==> src/rtl/if_id_buffer_if.sv <==
// Fetch/decode handshake bundle for the IF/ID instruction buffer.
// The buffer uses the slave modport; the fetch/decode side uses master.
interface if_id_buffer_if #(
  parameter int unsigned PC_WIDTH   = 32,
  parameter int unsigned INST_WIDTH = 32,
  parameter int unsigned DEPTH      = 2
);
  localparam int unsigned CW = $clog2(DEPTH) + 1;

  logic                  flush;
  logic                  in_valid;
  logic [PC_WIDTH-1:0]   in_pc;
  logic [PC_WIDTH-1:0]   in_pc_next;
  logic [INST_WIDTH-1:0] in_inst;
  logic                  in_ready;
  logic                  out_ready;
  logic                  out_valid;
  logic [PC_WIDTH-1:0]   out_pc;
  logic [PC_WIDTH-1:0]   out_pc_next;
  logic [INST_WIDTH-1:0] out_inst;
  logic [CW-1:0]         count;

  modport slave (
    input  flush, in_valid, in_pc, in_pc_next, in_inst, out_ready,
    output in_ready, out_valid, out_pc, out_pc_next, out_inst, count
  );

  modport master (
    output flush, in_valid, in_pc, in_pc_next, in_inst, out_ready,
    input  in_ready, out_valid, out_pc, out_pc_next, out_inst, count
  );
endinterface

==> src/rtl/if_id_buffer.sv <==
// IF/ID circular instruction buffer with valid/ready handshake and flush.
// Optional IF_ID_NOP_FILL_EN: present a NOP bubble (pc fields 0) while empty.
module if_id_buffer #(
  parameter int unsigned         PC_WIDTH   = 32,
  parameter int unsigned         INST_WIDTH = 32,
  parameter int unsigned         DEPTH      = 2,
  parameter logic [INST_WIDTH-1:0] NOP_INST = INST_WIDTH'(32'h0000_0013)
) (
  input logic            clk,
  input logic            reset,
  if_id_buffer_if.slave  bus
);
  localparam int unsigned AW = $clog2(DEPTH);
  localparam int unsigned CW = AW + 1;
  localparam logic [CW-1:0] FULL = CW'(DEPTH);

`ifdef IF_ID_NOP_FILL_EN
  localparam bit NOP_FILL = 1'b1;
`else
  localparam bit NOP_FILL = 1'b0;
`endif

  logic [PC_WIDTH-1:0]   pc_q      [DEPTH];
  logic [PC_WIDTH-1:0]   pc_next_q [DEPTH];
  logic [INST_WIDTH-1:0] inst_q    [DEPTH];

  logic [AW-1:0] wp_q, wp_d;
  logic [AW-1:0] rp_q, rp_d;
  logic [CW-1:0] count_q, count_d;
  logic          push, pop;

  assign bus.in_ready  = (count_q != FULL);
  assign bus.out_valid = (count_q != '0);
  assign bus.count     = count_q;

  // Flush suppresses both transfers so nothing is written or consumed on that edge.
  assign push = bus.in_valid  & bus.in_ready  & ~bus.flush;
  assign pop  = bus.out_valid & bus.out_ready & ~bus.flush;

  always_comb begin
    wp_d    = wp_q;
    rp_d    = rp_q;
    count_d = count_q;
    if (bus.flush) begin
      wp_d    = '0;
      rp_d    = '0;
      count_d = '0;
    end else begin
      if (push) wp_d = wp_q + AW'(1);
      if (pop)  rp_d = rp_q + AW'(1);
      unique case ({push, pop})
        2'b10:   count_d = count_q + CW'(1);
        2'b01:   count_d = count_q - CW'(1);
        default: count_d = count_q;
      endcase
    end
  end

  always_ff @(posedge clk or posedge reset) begin
    if (reset) begin
      wp_q    <= '0;
      rp_q    <= '0;
      count_q <= '0;
    end else begin
      wp_q    <= wp_d;
      rp_q    <= rp_d;
      count_q <= count_d;
    end
  end

  // Flush only drops validity; stored entries are left in place.
  always_ff @(posedge clk or posedge reset) begin
    if (reset) begin
      for (int unsigned i = 0; i < DEPTH; i++) begin
        pc_q[i]      <= '0;
        pc_next_q[i] <= '0;
        inst_q[i]    <= '0;
      end
    end else if (push) begin
      pc_q[wp_q]      <= bus.in_pc;
      pc_next_q[wp_q] <= bus.in_pc_next;
      inst_q[wp_q]    <= bus.in_inst;
    end
  end

  always_comb begin
    if (NOP_FILL && !bus.out_valid) begin
      bus.out_pc      = '0;
      bus.out_pc_next = '0;
      bus.out_inst    = NOP_INST;
    end else begin
      bus.out_pc      = pc_q[rp_q];
      bus.out_pc_next = pc_next_q[rp_q];
      bus.out_inst    = inst_q[rp_q];
    end
  end
endmodule
==> src/flat_wrapper.sv <==
// flat-port wrapper written by rule: the top's interface ports become plain ports
module if_id_buffer_flat 
#(
  parameter int unsigned         PC_WIDTH   = 32,
  parameter int unsigned         INST_WIDTH = 32,
  parameter int unsigned         DEPTH      = 2,
  parameter logic [INST_WIDTH-1:0] NOP_INST = INST_WIDTH'(32'h0000_0013)
)
  (clk, reset, bus_flush, bus_in_valid, bus_in_pc, bus_in_pc_next, bus_in_inst, bus_out_ready, bus_in_ready, bus_out_valid, bus_out_pc, bus_out_pc_next, bus_out_inst, bus_count);
  if_id_buffer_if #(.PC_WIDTH(PC_WIDTH), .INST_WIDTH(INST_WIDTH), .DEPTH(DEPTH)) bus_i ();
  input logic clk;
  input logic reset;
  input wire logic [$bits(bus_i.flush)-1:0] bus_flush;
  input wire logic [$bits(bus_i.in_valid)-1:0] bus_in_valid;
  input wire logic [$bits(bus_i.in_pc)-1:0] bus_in_pc;
  input wire logic [$bits(bus_i.in_pc_next)-1:0] bus_in_pc_next;
  input wire logic [$bits(bus_i.in_inst)-1:0] bus_in_inst;
  input wire logic [$bits(bus_i.out_ready)-1:0] bus_out_ready;
  output wire logic [$bits(bus_i.in_ready)-1:0] bus_in_ready;
  output wire logic [$bits(bus_i.out_valid)-1:0] bus_out_valid;
  output wire logic [$bits(bus_i.out_pc)-1:0] bus_out_pc;
  output wire logic [$bits(bus_i.out_pc_next)-1:0] bus_out_pc_next;
  output wire logic [$bits(bus_i.out_inst)-1:0] bus_out_inst;
  output wire logic [$bits(bus_i.count)-1:0] bus_count;
  assign bus_i.flush = bus_flush;
  assign bus_i.in_valid = bus_in_valid;
  assign bus_i.in_pc = bus_in_pc;
  assign bus_i.in_pc_next = bus_in_pc_next;
  assign bus_i.in_inst = bus_in_inst;
  assign bus_i.out_ready = bus_out_ready;
  assign bus_in_ready = bus_i.in_ready;
  assign bus_out_valid = bus_i.out_valid;
  assign bus_out_pc = bus_i.out_pc;
  assign bus_out_pc_next = bus_i.out_pc_next;
  assign bus_out_inst = bus_i.out_inst;
  assign bus_count = bus_i.count;
  if_id_buffer #(.PC_WIDTH(PC_WIDTH), .INST_WIDTH(INST_WIDTH), .DEPTH(DEPTH), .NOP_INST(NOP_INST)) u_core (.clk(clk), .reset(reset), .bus(bus_i));
endmodule
==> config.mk <==
export PLATFORM = ihp-sg13g2
export DESIGN_NAME = if_id_buffer_flat
export DESIGN_NICKNAME = d
export VERILOG_FILES = /design/src/rtl/if_id_buffer_if.sv /design/src/rtl/if_id_buffer.sv /design/src/flat_wrapper.sv
export SDC_FILE = /design/constraint.sdc
export NUM_CORES = 1
export LEC_CHECK = 0
export BUFFER_PORTS_ARGS = -buffer_cell sg13g2_buf_4
export CAP_MARGIN = 10
export CORE_MARGIN = 24
export CORE_UTILIZATION = 45
export CTS_CLUSTER_SIZE = 7
export DETAILED_ROUTE_END_ITERATION = 12
export PLACE_DENSITY = 0.69
export SLEW_MARGIN = 15
export SYNTH_ARGS = -nofsm -noshare
export SYNTH_HDL_FRONTEND = slang
export SYNTH_SLANG_ARGS = --single-unit
==> constraint.sdc <==
create_clock -name clk -period 12.97 [get_ports clk]
set_input_delay 2.594 -clock clk [delete_from_list [all_inputs] [get_ports clk]]
set_output_delay 2.594 -clock clk [all_outputs]
set_load 0.005 [all_outputs]
==> ihp-sg13g2_excerpts/config.mk <==
# Some lines of ihp-sg13g2/config.mk
# The design's config.mk overrides what is set with ?=.
export DONT_USE_CELLS += \
sg13g2_lgcp_1 \
sg13g2_sighold \
sg13g2_slgcp_1 \
sg13g2_dfrbp_2
export CORE_MARGIN ?= 17.5
export PLACE_DENSITY ?= 0.65
export MIN_ROUTING_LAYER    ?= Metal2
export MAX_ROUTING_LAYER    ?= Metal5
==> ihp-sg13g2_excerpts/tech.lef <==
# Some lines of ihp-sg13g2/lef/sg13g2_tech.lef
LAYER Metal1
  TYPE ROUTING ;
  DIRECTION HORIZONTAL ;
  PITCH 0.42 ;
  WIDTH 0.16 ;
END Metal1
LAYER Metal2
  TYPE ROUTING ;
  DIRECTION VERTICAL ;
  PITCH 0.48 ;
  WIDTH 0.20 ;
END Metal2
LAYER Metal3
  TYPE ROUTING ;
  DIRECTION HORIZONTAL ;
  PITCH 0.42 ;
  WIDTH 0.20 ;
END Metal3
LAYER Metal4
  TYPE ROUTING ;
  DIRECTION VERTICAL ;
  PITCH 0.48 ;
  WIDTH 0.20 ;
END Metal4
LAYER Metal5
  TYPE ROUTING ;
  DIRECTION HORIZONTAL ;
  PITCH 0.42 ;
  WIDTH 0.20 ;
END Metal5
# Some lines of ihp-sg13g2/lef/sg13g2_stdcell.lef
SITE CoreSite
  CLASS CORE ;
  SIZE 0.48 BY 3.78 ;
END CoreSite
==> ihp-sg13g2_excerpts/setRC.tcl <==
# Some lines of ihp-sg13g2/setRC.tcl
# Resistance in kohm and capacitance in pF, per um of wire. Final timing uses extracted values instead.
set_layer_rc -layer Metal2 -resistance 2.53519E-03 -capacitance 1.69121E-04
set_layer_rc -layer Metal3 -resistance 1.54329E-03 -capacitance 1.82832E-04
set_layer_rc -layer Metal4 -resistance 6.31424E-04 -capacitance 1.66454E-04
set_layer_rc -layer Metal5 -resistance 6.84051E-04 -capacitance 8.57431E-05
set_wire_rc -signal -resistance 2.07259E-03 -capacitance 1.73072E-04
set_wire_rc -clock -resistance 2.48603E-03 -capacitance 1.44812E-04
==> ihp-sg13g2_excerpts/cells.lib <==
/* An excerpt, not the whole library; the values are those that the flow read. Cells: for some kinds
   of gate, the type with the most total area after synthesis of the first run. Some cells of the
   worst setup path after layout of the first run are included. Delay tables are given for some arcs
   of that path. Where several tables fit an arc's edges, the slowest sets its delay; tables that
   set no delay on this path are left out. Further tables are examples, with their first few index
   points only. Other cells, attributes and tables are omitted. */
/* ihp-sg13g2/lib/sg13g2_stdcell_typ_1p20V_25C.lib */
library (sg13g2_stdcell_typ_1p20V_25C) {
  delay_model : table_lookup;
  capacitive_load_unit (1,pf);
  leakage_power_unit : "1pW";
  time_unit : "1ns";
  voltage_unit : "1V";
  input_threshold_pct_fall : 50;
  input_threshold_pct_rise : 50;
  nom_temperature : 25;
  nom_voltage : 1.2;
  output_threshold_pct_fall : 50;
  output_threshold_pct_rise : 50;
  slew_lower_threshold_pct_fall : 20;
  slew_lower_threshold_pct_rise : 20;
  slew_upper_threshold_pct_fall : 80;
  slew_upper_threshold_pct_rise : 80;
  operating_conditions (sg13g2_stdcell_typ_1p20V_25C) {
    process : 1;
    temperature : 25;
    voltage : 1.2;
  }
  power_lut_template (POWER_7x7ds1) {
    variable_1 : input_transition_time;
    variable_2 : total_output_net_capacitance;
  }
  lu_table_template (TIMING_DELAY_7x7ds1) {
    variable_1 : input_net_transition;
    variable_2 : total_output_net_capacitance;
  }
  power_lut_template (passive_POWER_7x1ds1) {
    variable_1 : input_transition_time;
  }
  cell (sg13g2_a21oi_1) {
    area : 9.072;
    cell_leakage_power : 114.477;
    pin (Y) {
      direction : "output";
      function : "!((A1*A2)+B1)";
    }
    pin (A1) {
      direction : "input";
      capacitance : 0.00301392;
      rise_capacitance : 0.00298592;
      fall_capacitance : 0.00304192;
    }
    pin (A2) {
      direction : "input";
      capacitance : 0.00304949;
      rise_capacitance : 0.00309582;
      fall_capacitance : 0.00300316;
    }
    pin (B1) {
      direction : "input";
      capacitance : 0.00287829;
      rise_capacitance : 0.0029488;
      fall_capacitance : 0.00280779;
    }
  }
  cell (sg13g2_buf_1) {
    area : 7.2576;
    pin (X) {
      direction : "output";
      function : "A";
      timing () {
        related_pin : "A";
        timing_sense : positive_unate;
        timing_type : combinational;
        cell_rise (TIMING_DELAY_7x7ds1) {
          index_1 ("0.0186, 0.0966, 0.174, 0.3294, 0.6408, 1.263, 2.5074");
          index_2 ("0.001, 0.0234, 0.039, 0.0648, 0.108, 0.18, 0.3");
          values ( \
            "0.0497009, 0.115315, 0.158891, 0.230819, 0.350969, 0.551218, 0.884669", \
            "0.0829743, 0.149228, 0.192875, 0.26469, 0.385024, 0.585176, 0.91895", \
            "0.103788, 0.170779, 0.214343, 0.286279, 0.406452, 0.606907, 0.940268", \
            "0.132908, 0.202704, 0.246186, 0.317797, 0.437829, 0.63809, 0.971759", \
            "0.172056, 0.249008, 0.292117, 0.363637, 0.483223, 0.683356, 1.01661", \
            "0.224761, 0.315172, 0.358203, 0.429152, 0.5489, 0.747993, 1.08054", \
            "0.295565, 0.406667, 0.45348, 0.525325, 0.64542, 0.845755, 1.1786" \
          );
        }
      }
    }
    pin (A) {
      direction : "input";
      capacitance : 0.00226339;
      rise_capacitance : 0.00229273;
      fall_capacitance : 0.00223405;
    }
  }
  cell (sg13g2_buf_8) {
    area : 23.5872;
    cell_leakage_power : 692.69;
    pin (X) {
      direction : "output";
      function : "A";
    }
    pin (A) {
      direction : "input";
      capacitance : 0.00856578;
      rise_capacitance : 0.00870885;
      fall_capacitance : 0.00842272;
    }
  }
  cell (sg13g2_dfrbpq_1) {
    area : 48.9888;
    cell_leakage_power : 510.516;
    pin (Q) {
      direction : "output";
      function : "IQ";
      timing () {
        related_pin : "CLK";
        timing_sense : non_unate;
        timing_type : rising_edge;
        cell_rise (TIMING_DELAY_7x7ds1) {
          index_1 ("0.0186, 0.0966, 0.174, 0.3294, 0.6408, 1.263, 2.5074");
          index_2 ("0.001, 0.0234, 0.039, 0.0648, 0.108, 0.18, 0.3");
          values ( \
            "0.156312, 0.221556, 0.264872, 0.336742, 0.456284, 0.655461, 0.98727", \
            "0.193883, 0.259702, 0.303134, 0.374646, 0.494267, 0.693571, 1.02603", \
            "0.219552, 0.28525, 0.328671, 0.400172, 0.519756, 0.718981, 1.05283", \
            "0.258003, 0.323679, 0.367198, 0.438686, 0.558207, 0.75734, 1.0894", \
            "0.313349, 0.378983, 0.422406, 0.494019, 0.613563, 0.812697, 1.14462", \
            "0.389671, 0.455303, 0.498808, 0.570266, 0.689911, 0.889149, 1.22102", \
            "0.492522, 0.55849, 0.601935, 0.673454, 0.793027, 0.992345, 1.32417" \
          );
        }
      }
    }
    pin (CLK) {
      direction : "input";
      capacitance : 0.00276968;
      rise_capacitance : 0.00296935;
      fall_capacitance : 0.00253673;
      internal_power () {
        rise_power (passive_POWER_7x1ds1) {
          index_1 ("0.0186, 0.0966, 0.174");
          values ( \
            "0.0110468, 0.0106605, 0.0106869" \
          );
        }
      }
    }
    pin (D) {
      direction : "input";
      capacitance : 0.00141962;
      rise_capacitance : 0.00140953;
      fall_capacitance : 0.00142972;
    }
    pin (RESET_B) {
      direction : "input";
      capacitance : 0.00508666;
      rise_capacitance : 0.00509659;
      fall_capacitance : 0.00507838;
    }
    ff (IQ,IQN) {
      clear : "RESET_B'";
      clocked_on : "CLK";
      next_state : "D";
    }
  }
  cell (sg13g2_mux2_1) {
    area : 18.144;
    cell_leakage_power : 246.339;
    pin (X) {
      direction : "output";
      function : "(!S*A0)+(S*A1)";
      timing () {
        related_pin : "S";
        timing_sense : negative_unate;
        timing_type : combinational;
        when : "(A0 * !A1)";
        cell_fall (TIMING_DELAY_7x7ds1) {
          index_1 ("0.0186, 0.0966, 0.174, 0.3294, 0.6408, 1.263, 2.5074");
          index_2 ("0.001, 0.0234, 0.039, 0.0648, 0.108, 0.18, 0.3");
          values ( \
            "0.138607, 0.204684, 0.240811, 0.299048, 0.395457, 0.555442, 0.821987", \
            "0.171992, 0.237997, 0.274246, 0.332492, 0.428918, 0.58914, 0.855724", \
            "0.193266, 0.259153, 0.295551, 0.353757, 0.450214, 0.610351, 0.876965", \
            "0.223782, 0.289763, 0.326061, 0.384371, 0.480781, 0.640974, 0.90745", \
            "0.268417, 0.334422, 0.370815, 0.429111, 0.525507, 0.685743, 0.952196", \
            "0.330238, 0.396961, 0.433315, 0.491585, 0.588106, 0.748273, 1.01484", \
            "0.412935, 0.481315, 0.517845, 0.576458, 0.672935, 0.833431, 1.0999" \
          );
        }
      }
      internal_power () {
        related_pin : "S";
        rise_power (POWER_7x7ds1) {
          index_1 ("0.0186, 0.0966, 0.174");
          index_2 ("0.001, 0.0234");
          values ( \
            "0.00907677, 0.00945737", \
            "0.00898543, 0.00934673", \
            "0.00895423, 0.00924473" \
          );
        }
      }
    }
    pin (A0) {
      direction : "input";
      capacitance : 0.00278055;
      rise_capacitance : 0.00282301;
      fall_capacitance : 0.00273808;
    }
    pin (A1) {
      direction : "input";
      capacitance : 0.00288461;
      rise_capacitance : 0.0029269;
      fall_capacitance : 0.00284232;
    }
    pin (S) {
      direction : "input";
      capacitance : 0.00505031;
      rise_capacitance : 0.00509659;
      fall_capacitance : 0.00500403;
    }
  }
  cell (sg13g2_nand3b_1) {
    area : 12.7008;
    cell_leakage_power : 134.524;
    pin (Y) {
      direction : "output";
      function : "!(!A_N*B*C)";
    }
    pin (A_N) {
      direction : "input";
      capacitance : 0.00222256;
      rise_capacitance : 0.00225252;
      fall_capacitance : 0.00219259;
    }
    pin (B) {
      direction : "input";
      capacitance : 0.00297309;
      rise_capacitance : 0.00307879;
      fall_capacitance : 0.00286738;
    }
    pin (C) {
      direction : "input";
      capacitance : 0.00298984;
      rise_capacitance : 0.00311115;
      fall_capacitance : 0.00286853;
    }
  }
}
### The excerpt's cells in the synthesized netlist of the first run

Instances and area
* dfrbpq_1: number 196, area 9601.8 um^2
* mux2_1: number 289, area 5243.6 um^2
* buf_8: number 10, area 235.9 um^2
* buf_1: number 7, area 50.8 um^2
* a21oi_1: number 4, area 36.3 um^2
* nand3b_1: number 2, area 25.4 um^2
* types not in the excerpt (16): number 36, area 571.5 um^2
* all cells: number 544, area 15765.3 um^2

### Slew, load and delay along the final worst setup path of the first run

Loads are pin plus wire capacitance. Wire resistance can move a delay away from a plain table lookup.

* path kind: reg2out
* clock arrival at the launching flip-flop: 0.3708 ns

Arc by arc
* dfrbpq_1: pins CLK->Q, edge in and out rise->rise, wire delay to the input 0.0000 ns, slew at the input 0.0296 ns, load 0.0417 pF, arc delay 0.2771 ns
* buf_1: pins A->X, edge in and out rise->rise, wire delay to the input 0.0011 ns, slew at the input 0.1739 ns, load 0.0532 pF, arc delay 0.2521 ns
* buf_1: pins A->X, edge in and out rise->rise, wire delay to the input 0.0012 ns, slew at the input 0.2216 ns, load 0.0598 pF, arc delay 0.2812 ns
* buf_1: pins A->X, edge in and out rise->rise, wire delay to the input 0.0002 ns, slew at the input 0.2482 ns, load 0.0637 pF, arc delay 0.2972 ns
* mux2_1: pins S->X, edge in and out rise->fall, wire delay to the input 0.0015 ns, slew at the input 0.2636 ns, load 0.0135 pF, arc delay 0.2475 ns
* buf_4: pins A->X, edge in and out fall->fall, wire delay to the input 0.0003 ns, slew at the input 0.0648 ns, load 0.0090 pF, arc delay 0.0902 ns

* arrival time: 1.8203 ns
* required time: 10.3760 ns
* setup slack: 8.5557 ns

==> results.py, run 1 <==
metrics = {
    "status": {
        "status": "finished with violations",
        "failed_checks": "max-fanout violations",
    },
    "logic_synthesis": {
        "synth-seq-cells": 196,
        "ys_warn_count": 1,
        "synth_comb_area_leader": "multiplexers",
        "syn_inst": 544,
        "synth_top_area_share_pct": 60.90,
        "synth_nets": 645,
        "synth-compound-area-share_pct": 0.4258,
        "synth_common_cells": "mux2_1 (289), dfrbpq_1 (196), buf_8 (10)",
        "syn_area_um2": 15770,
        "synth-simple-area-share_pct": 0.8286,
        "synthMuxAreaShare_pct": 33.26,
        "yosysMostFrequentCell": "mux2_1",
        "synth_xor_area_share_pct": 0.09207,
        "syn_area_per_cell_um2": 28.98,
        "synth.area.top_cells": "dfrbpq_1 (61%), mux2_1 (33%), buf_8 (1.5%), buf_16 (1.4%), buf_4 (0.83%)",
        "synth_seq_area_share_pct": 60.90,
        "synth_largest_area_cell": "dfrbpq_1",
        "ys_types": 22,
        "synth_ff_type": "dfrbpq_1",
    },
    "global_route": {
        "grt_overflow": 0,
        "grt_usage_pct": 7.401,
        "antenna_found_initial": 0,
        "grt_max_degree": 17,
        "grt_pass1_vias": 6110,
        "grt_pass1_wl_um": 46230,
    },
    "timing": {
        "fmax_mhz": 226.5,
        "timing.final.max_slew_violations": 0,
        "skew_ns": 0.006935,
        "worst_pin_slew_ns": 0.5128,
        "hold_viol": 0,
        "rsz0062_at_grt": "false",
        "tns_ns": 0,
        "relSlewSlack_pct": 79.55,
        "fin_crit_ns": 4.414,
        "fanout_violations": 1,
        "period_share_pct": 34.04,
        "setup_violations": 0,
    },
    "place": {
        "port_buffers": 200,
        "dp.cells": 783,
        "dp.final_hpwl_um": 24770,
        "place.gp.congestion": 0.5782,
    },
    "cts": {
        "postCtsSetupBuffers": 0,
        "cts_hold_buffers": 0,
        "cts-root-buf": "buf_8",
        "cts.sinks": 196,
        "clockBufferDepth": 3,
        "clkTransAtPathRegs_ns": 0.03,
        "h-tree-depth": 5,
        "cts_resized": 0,
        "cts_tree": "built",
        "clock_latency_ns": 0.37,
        "cts_buffers": 49,
    },
    "pwr": {
        "p_int_mw": 1.566,
        "p_switching_mw": 0.3224,
        "power_density_nw_per_um2": 94.21,
        "seq_power_share_pct": 55.6,
        "pwr-share-comb_pct": 15.5,
        "leakage_nw": 1053,
        "peakVddDrop_v": 0.001287,
        "switching_share_pct": 17.07,
        "pwr-share-clk_pct": 28.9,
    },
    "cells_and_area": {
        "nNetsFinal": 935,
        "multi_input_comb_area_um2": 5456,
        "final_util_pct": 59.18,
        "insertedDiodeCount": 0,
        "synthToLayoutAreaGrowth_pct": 27.18,
        "fillers": 1607,
        "fin_cells": 836,
        "drive_gt1_share_pct": 30.14,
        "ff_latch_area_um2": 9602,
    },
    "floorplan": {
        "die_w_um": 235.2,
        "die_h_um": 235.2,
        "die-area_um2": 55310,
        "io_pins": 201,
        "coreArea_um2": 33880,
        "start_util_pct": 46.53,
        "well_tap_count": 0,
        "rows": 48,
    },
    "min_path": {
        "hold_path_depth": 1,
        "hp-class": "reg2reg",
    },
    "job": {
        "cap_violations": 0,
    },
    "route": {
        "drcViolationCount": 0,
        "metal3_length_um": 14640,
        "vias": 5187,
        "drtPass1Iterations": 4,
        "avgRoutedWirePerCell_um": 36.89,
        "wl_metal2_um": 16100,
        "routed_wl_um": 30840,
        "antenna_left": 0,
        "avgViaCountPerCell": 6.205,
        "wl_metal4_um": 105,
        "drtIter0Drc": 186,
    },
    "setup_path": {
        "cp-start-kind": "flop",
        "path_max_fanout": 8,
        "required_ns": 10.38,
        "arrival_ns": 1.82,
        "end_kind": "output port",
        "rr_worst_depth": 9,
        "path_class": "reg2out",
    },
}
[final cells by class]
class                   count  area share [%]
clock inverters             4          0.1086
inverters                   4          0.1357
flip-flops and latches    196           47.89
clock buffers              49           7.502
repair buffers            274           17.16
multi-input cells         309           27.21
[power groups by stage]
stage                     Sequential, mW  Combinational (mW)  Clock (mW)
after global routing                1.06               0.317       0.578
after floorplan                     1.05               0.161           0
after global placement              1.05               0.293           0
final                               1.05               0.293       0.546
after detailed placement            1.06               0.297           0
after CTS                           1.05               0.299       0.553
[sequential cells by signal (all words and copies together), names as in the netlist]
signal,count
u_core.inst_q,64
u_core.pc_next_q,64
u_core.pc_q,64
u_core.bus.count,2
u_core.rp_q,1
u_core.wp_q,1
[worst max-delay path, cell delays in order (launching register included)]
cell and delay [ns]:
dfrbpq_1 0.28, buf_1 0.25, buf_1 0.28, buf_1 0.30, mux2_1 0.25, buf_4 0.09
[metal layers]
layer,GRT usage [%],share of wire [%]
Metal2,17.65,52
Metal3,12.47,47
Metal4,0,0.34
Metal5,0,0
[cells in the final DEF (no fill, tap or decap), drive strengths merged, types with 2 or more instances in the layout]
cell	n
nand3b	2
nand2b	2
a21oi	4
mux2	289
dfrbpq	196
nor2	2
inv	8
o21ai	2
buf	323
[final timing paths]
kind                                                      start  slack [ns]                               end
worst min-delay path              u_core.inst_q[36]$_DFFE_PP0P_        0.32     u_core.inst_q[36]$_DFFE_PP0P_
worst max-delay path                    u_core.rp_q$_DFFE_PP0P_        8.56                     bus_out_pc[8]
min in group asynchronous                                 reset        2.59     u_core.inst_q[59]$_DFFE_PP0P_
max in group asynchronous                                 reset        9.31  u_core.pc_next_q[38]$_DFFE_PP0P_
worst min register to register    u_core.inst_q[36]$_DFFE_PP0P_        0.32     u_core.inst_q[36]$_DFFE_PP0P_
worst max register to register  u_core.bus.count[1]$_DFFE_PP0P_       10.72   u_core.pc_next_q[4]$_DFFE_PP0P_
[kinds of logic after synthesis]
logic type	count (synthesis)
AO/OA/AOI/OAI	7
XOR/XNOR	1
buffers and inverters	39
flip-flops	196
multiplexers	289
AND/OR/NAND/NOR	12
[metrics by stage]
stage | hold slack [ns] | setup slack, ns | total power, mW | instance area, um^2
finish | 0.3152 | 8.556 | 1.889 | 20050
global route | 0.3210 | 8.415 | 1.956 | 20050
CTS | 0.3180 | 8.489 | 1.903 | 20050
detailed placement | 0.3095 | 8.403 | 1.354 | 18530
global placement | 0.3079 | 8.481 | 1.344 | 18530
floorplan | 0.2986 | 6.844 | 1.208 | 15770
Note: power is estimated with default switching activity, not from simulation.
==> run 2: changes to the inputs <==
==> constraint.sdc (replaced) <==
create_clock -name clk -period 4.38 [get_ports clk]
set_input_delay 0.876 -clock clk [delete_from_list [all_inputs] [get_ports clk]]
set_output_delay 0.876 -clock clk [all_outputs]
set_load 0.005 [all_outputs]
==> results.py, run 2 (synthesis gave the netlist of run 1 again) <==
metrics = {
    "setup_path": {
        "required_ns": 3.50,
        "path_class": "reg2out",
        "timing.rr.start": "u_core.bus.count[1]$_DFFE_PP0P_",
        "cp-start-kind": "flop",
        "rrSetupSlack_ns": 2.45,
        "worstSetupStartpoint": "u_core.rp_q$_DFFE_PP0P_",
        "arrival_ns": 1.70,
        "end_kind": "output port",
        "path_max_fanout": 8,
    },
    "route": {
        "drcViolationCount": 0,
        "avgViaCountPerCell": 6.237,
        "antenna_left": 0,
        "vias": 5227,
        "drtPass1Iterations": 4,
        "routed_wl_um": 30620,
        "avgRoutedWirePerCell_um": 36.54,
        "drtIter0Drc": 190,
    },
    "timing": {
        "tns_ns": 0,
        "hold_viol": 0,
        "setup_violations": 0,
        "worst_pin_slew_ns": 0.5765,
        "timing.final.max_slew_violations": 0,
        "relSlewSlack_pct": 77.01,
        "period_share_pct": 58.86,
        "rsz0062_at_grt": "false",
        "fmax_mhz": 387.9,
        "skew_ns": 0.002886,
        "fin_crit_ns": 2.578,
        "fanout_violations": 1,
    },
    "min_path": {
        "min_from": "u_core.pc_next_q[29]$_DFFE_PP0P_",
        "hp-class": "reg2reg",
    },
    "cells_and_area": {
        "top_regs": "u_core.inst_q: 64 flops, u_core.pc_next_q: 64 flops, u_core.pc_q: 64 flops",
        "fillers": 1587,
        "layout_common_cells": "mux2_1 (289), buf_4 (200), dfrbpq_1 (196)",
        "nNetsFinal": 937,
        "insertedDiodeCount": 0,
        "synthToLayoutAreaGrowth_pct": 27.29,
        "mostFrequentLayoutCell": "mux2_1",
        "drive_gt1_share_pct": 30.19,
        "final_area_um2": 20070,
        "ff_latch_area_um2": 9602,
        "multi_input_comb_area_um2": 5456,
    },
    "floorplan": {
        "start_util_pct": 46.53,
        "coreArea_um2": 33880,
        "io_pins": 201,
        "die_h_um": 235.2,
        "die-area_um2": 55310,
        "die_w_um": 235.2,
        "well_tap_count": 0,
        "rows": 48,
    },
    "cts": {
        "cts_tree": "built",
        "cts_hold_buffers": 0,
        "postCtsSetupBuffers": 0,
        "cts-root-buf": "buf_8",
        "h-tree-depth": 5,
        "cts_resized": 0,
        "clockBufferDepth": 3,
        "cts_buffers": 49,
        "cts.sinks": 196,
        "clock_latency_ns": 0.37,
        "clkTransAtPathRegs_ns": 0.03,
    },
    "global_route": {
        "grt_pass1_vias": 6208,
        "grt_pass1_wl_um": 46400,
        "grt_overflow": 0,
        "grt_max_degree": 17,
        "grt_usage_pct": 7.439,
        "antenna_found_initial": 0,
    },
    "pwr": {
        "peakVddDrop_v": 0.002319,
        "power_density_nw_per_um2": 278.3,
        "leakage_nw": 1058,
    },
    "job": {
        "cap_violations": 0,
    },
    "place": {
        "dp.final_hpwl_um": 24470,
        "port_buffers": 200,
        "place_area_um2": 18540,
        "place.gp.congestion": 0.5688,
    },
    "status": {
        "failed_checks": "max-fanout violations",
        "status": "finished with violations",
    },
}
-- run 2: cell types whose count changed in the layout (fill, tap and decap cells not counted), sizes merged --
| cell | delta |
|---|---|
| buf | +2 |
-- run 2: path summary, 6_finish.rpt --
kind | endpoint | cells past startpoint
max in group asynchronous | u_core.inst_q[60]$_DFFE_PP0P_ | 7
worst max register to register | u_core.pc_next_q[1]$_DFFE_PP0P_ | 7
worst min register to register | u_core.pc_next_q[29]$_DFFE_PP0P_ | 1
worst min-delay path | u_core.pc_next_q[29]$_DFFE_PP0P_ | 1
worst max-delay path | bus_out_inst[1] | 5
min in group asynchronous | u_core.pc_next_q[37]$_DFFE_PP0P_ | 3
-- run 2: layer usage --
metal | wire length [um] | GRT usage [%]
Metal3 | 14470 | 12.51
Metal5 | 0 | 0
Metal2 | 16110 | 17.76
Metal4 | 45 | 0
-- run 2: final cells by class --
| cell class | count | area share (%) |
|---|---|---|
| multi-input cells | 309 | 27.19 |
| flip-flops and latches | 196 | 47.85 |
| clock buffers | 49 | 7.495 |
| inverters | 4 | 0.1447 |
| repair buffers | 276 | 17.22 |
| clock inverters | 4 | 0.1085 |
-- run 2: per-stage QoR --
stage               instances  utilization, %  setup slack [ns]  total power, mW  hold WS, ns
CTS                       838           59.23             1.755            5.633       0.3180
global route              838           59.23             1.651            5.791       0.3240
finish                    838           59.23             1.802            5.585       0.3142
floorplan                 544               -             1.608            3.559       0.2986
global placement          785           54.73             1.803            3.980       0.3078
detailed placement        785           54.73             1.742            4.006       0.3092
-- run 2: power by group --
group          switching, mW  internal, mW  total [mW]
clock network          0.522          1.09        1.61
registers              0.145          2.96        3.11
logic                  0.281         0.588       0.869
total                  0.948          4.64        5.58
-- run 2: worst max-delay path, cell delays in order (launching register included) --
cell and delay, ns:
dfrbpq_1 0.27, buf_1 0.18, buf_1 0.27, buf_1 0.28
mux2_1 0.24, buf_4 0.09
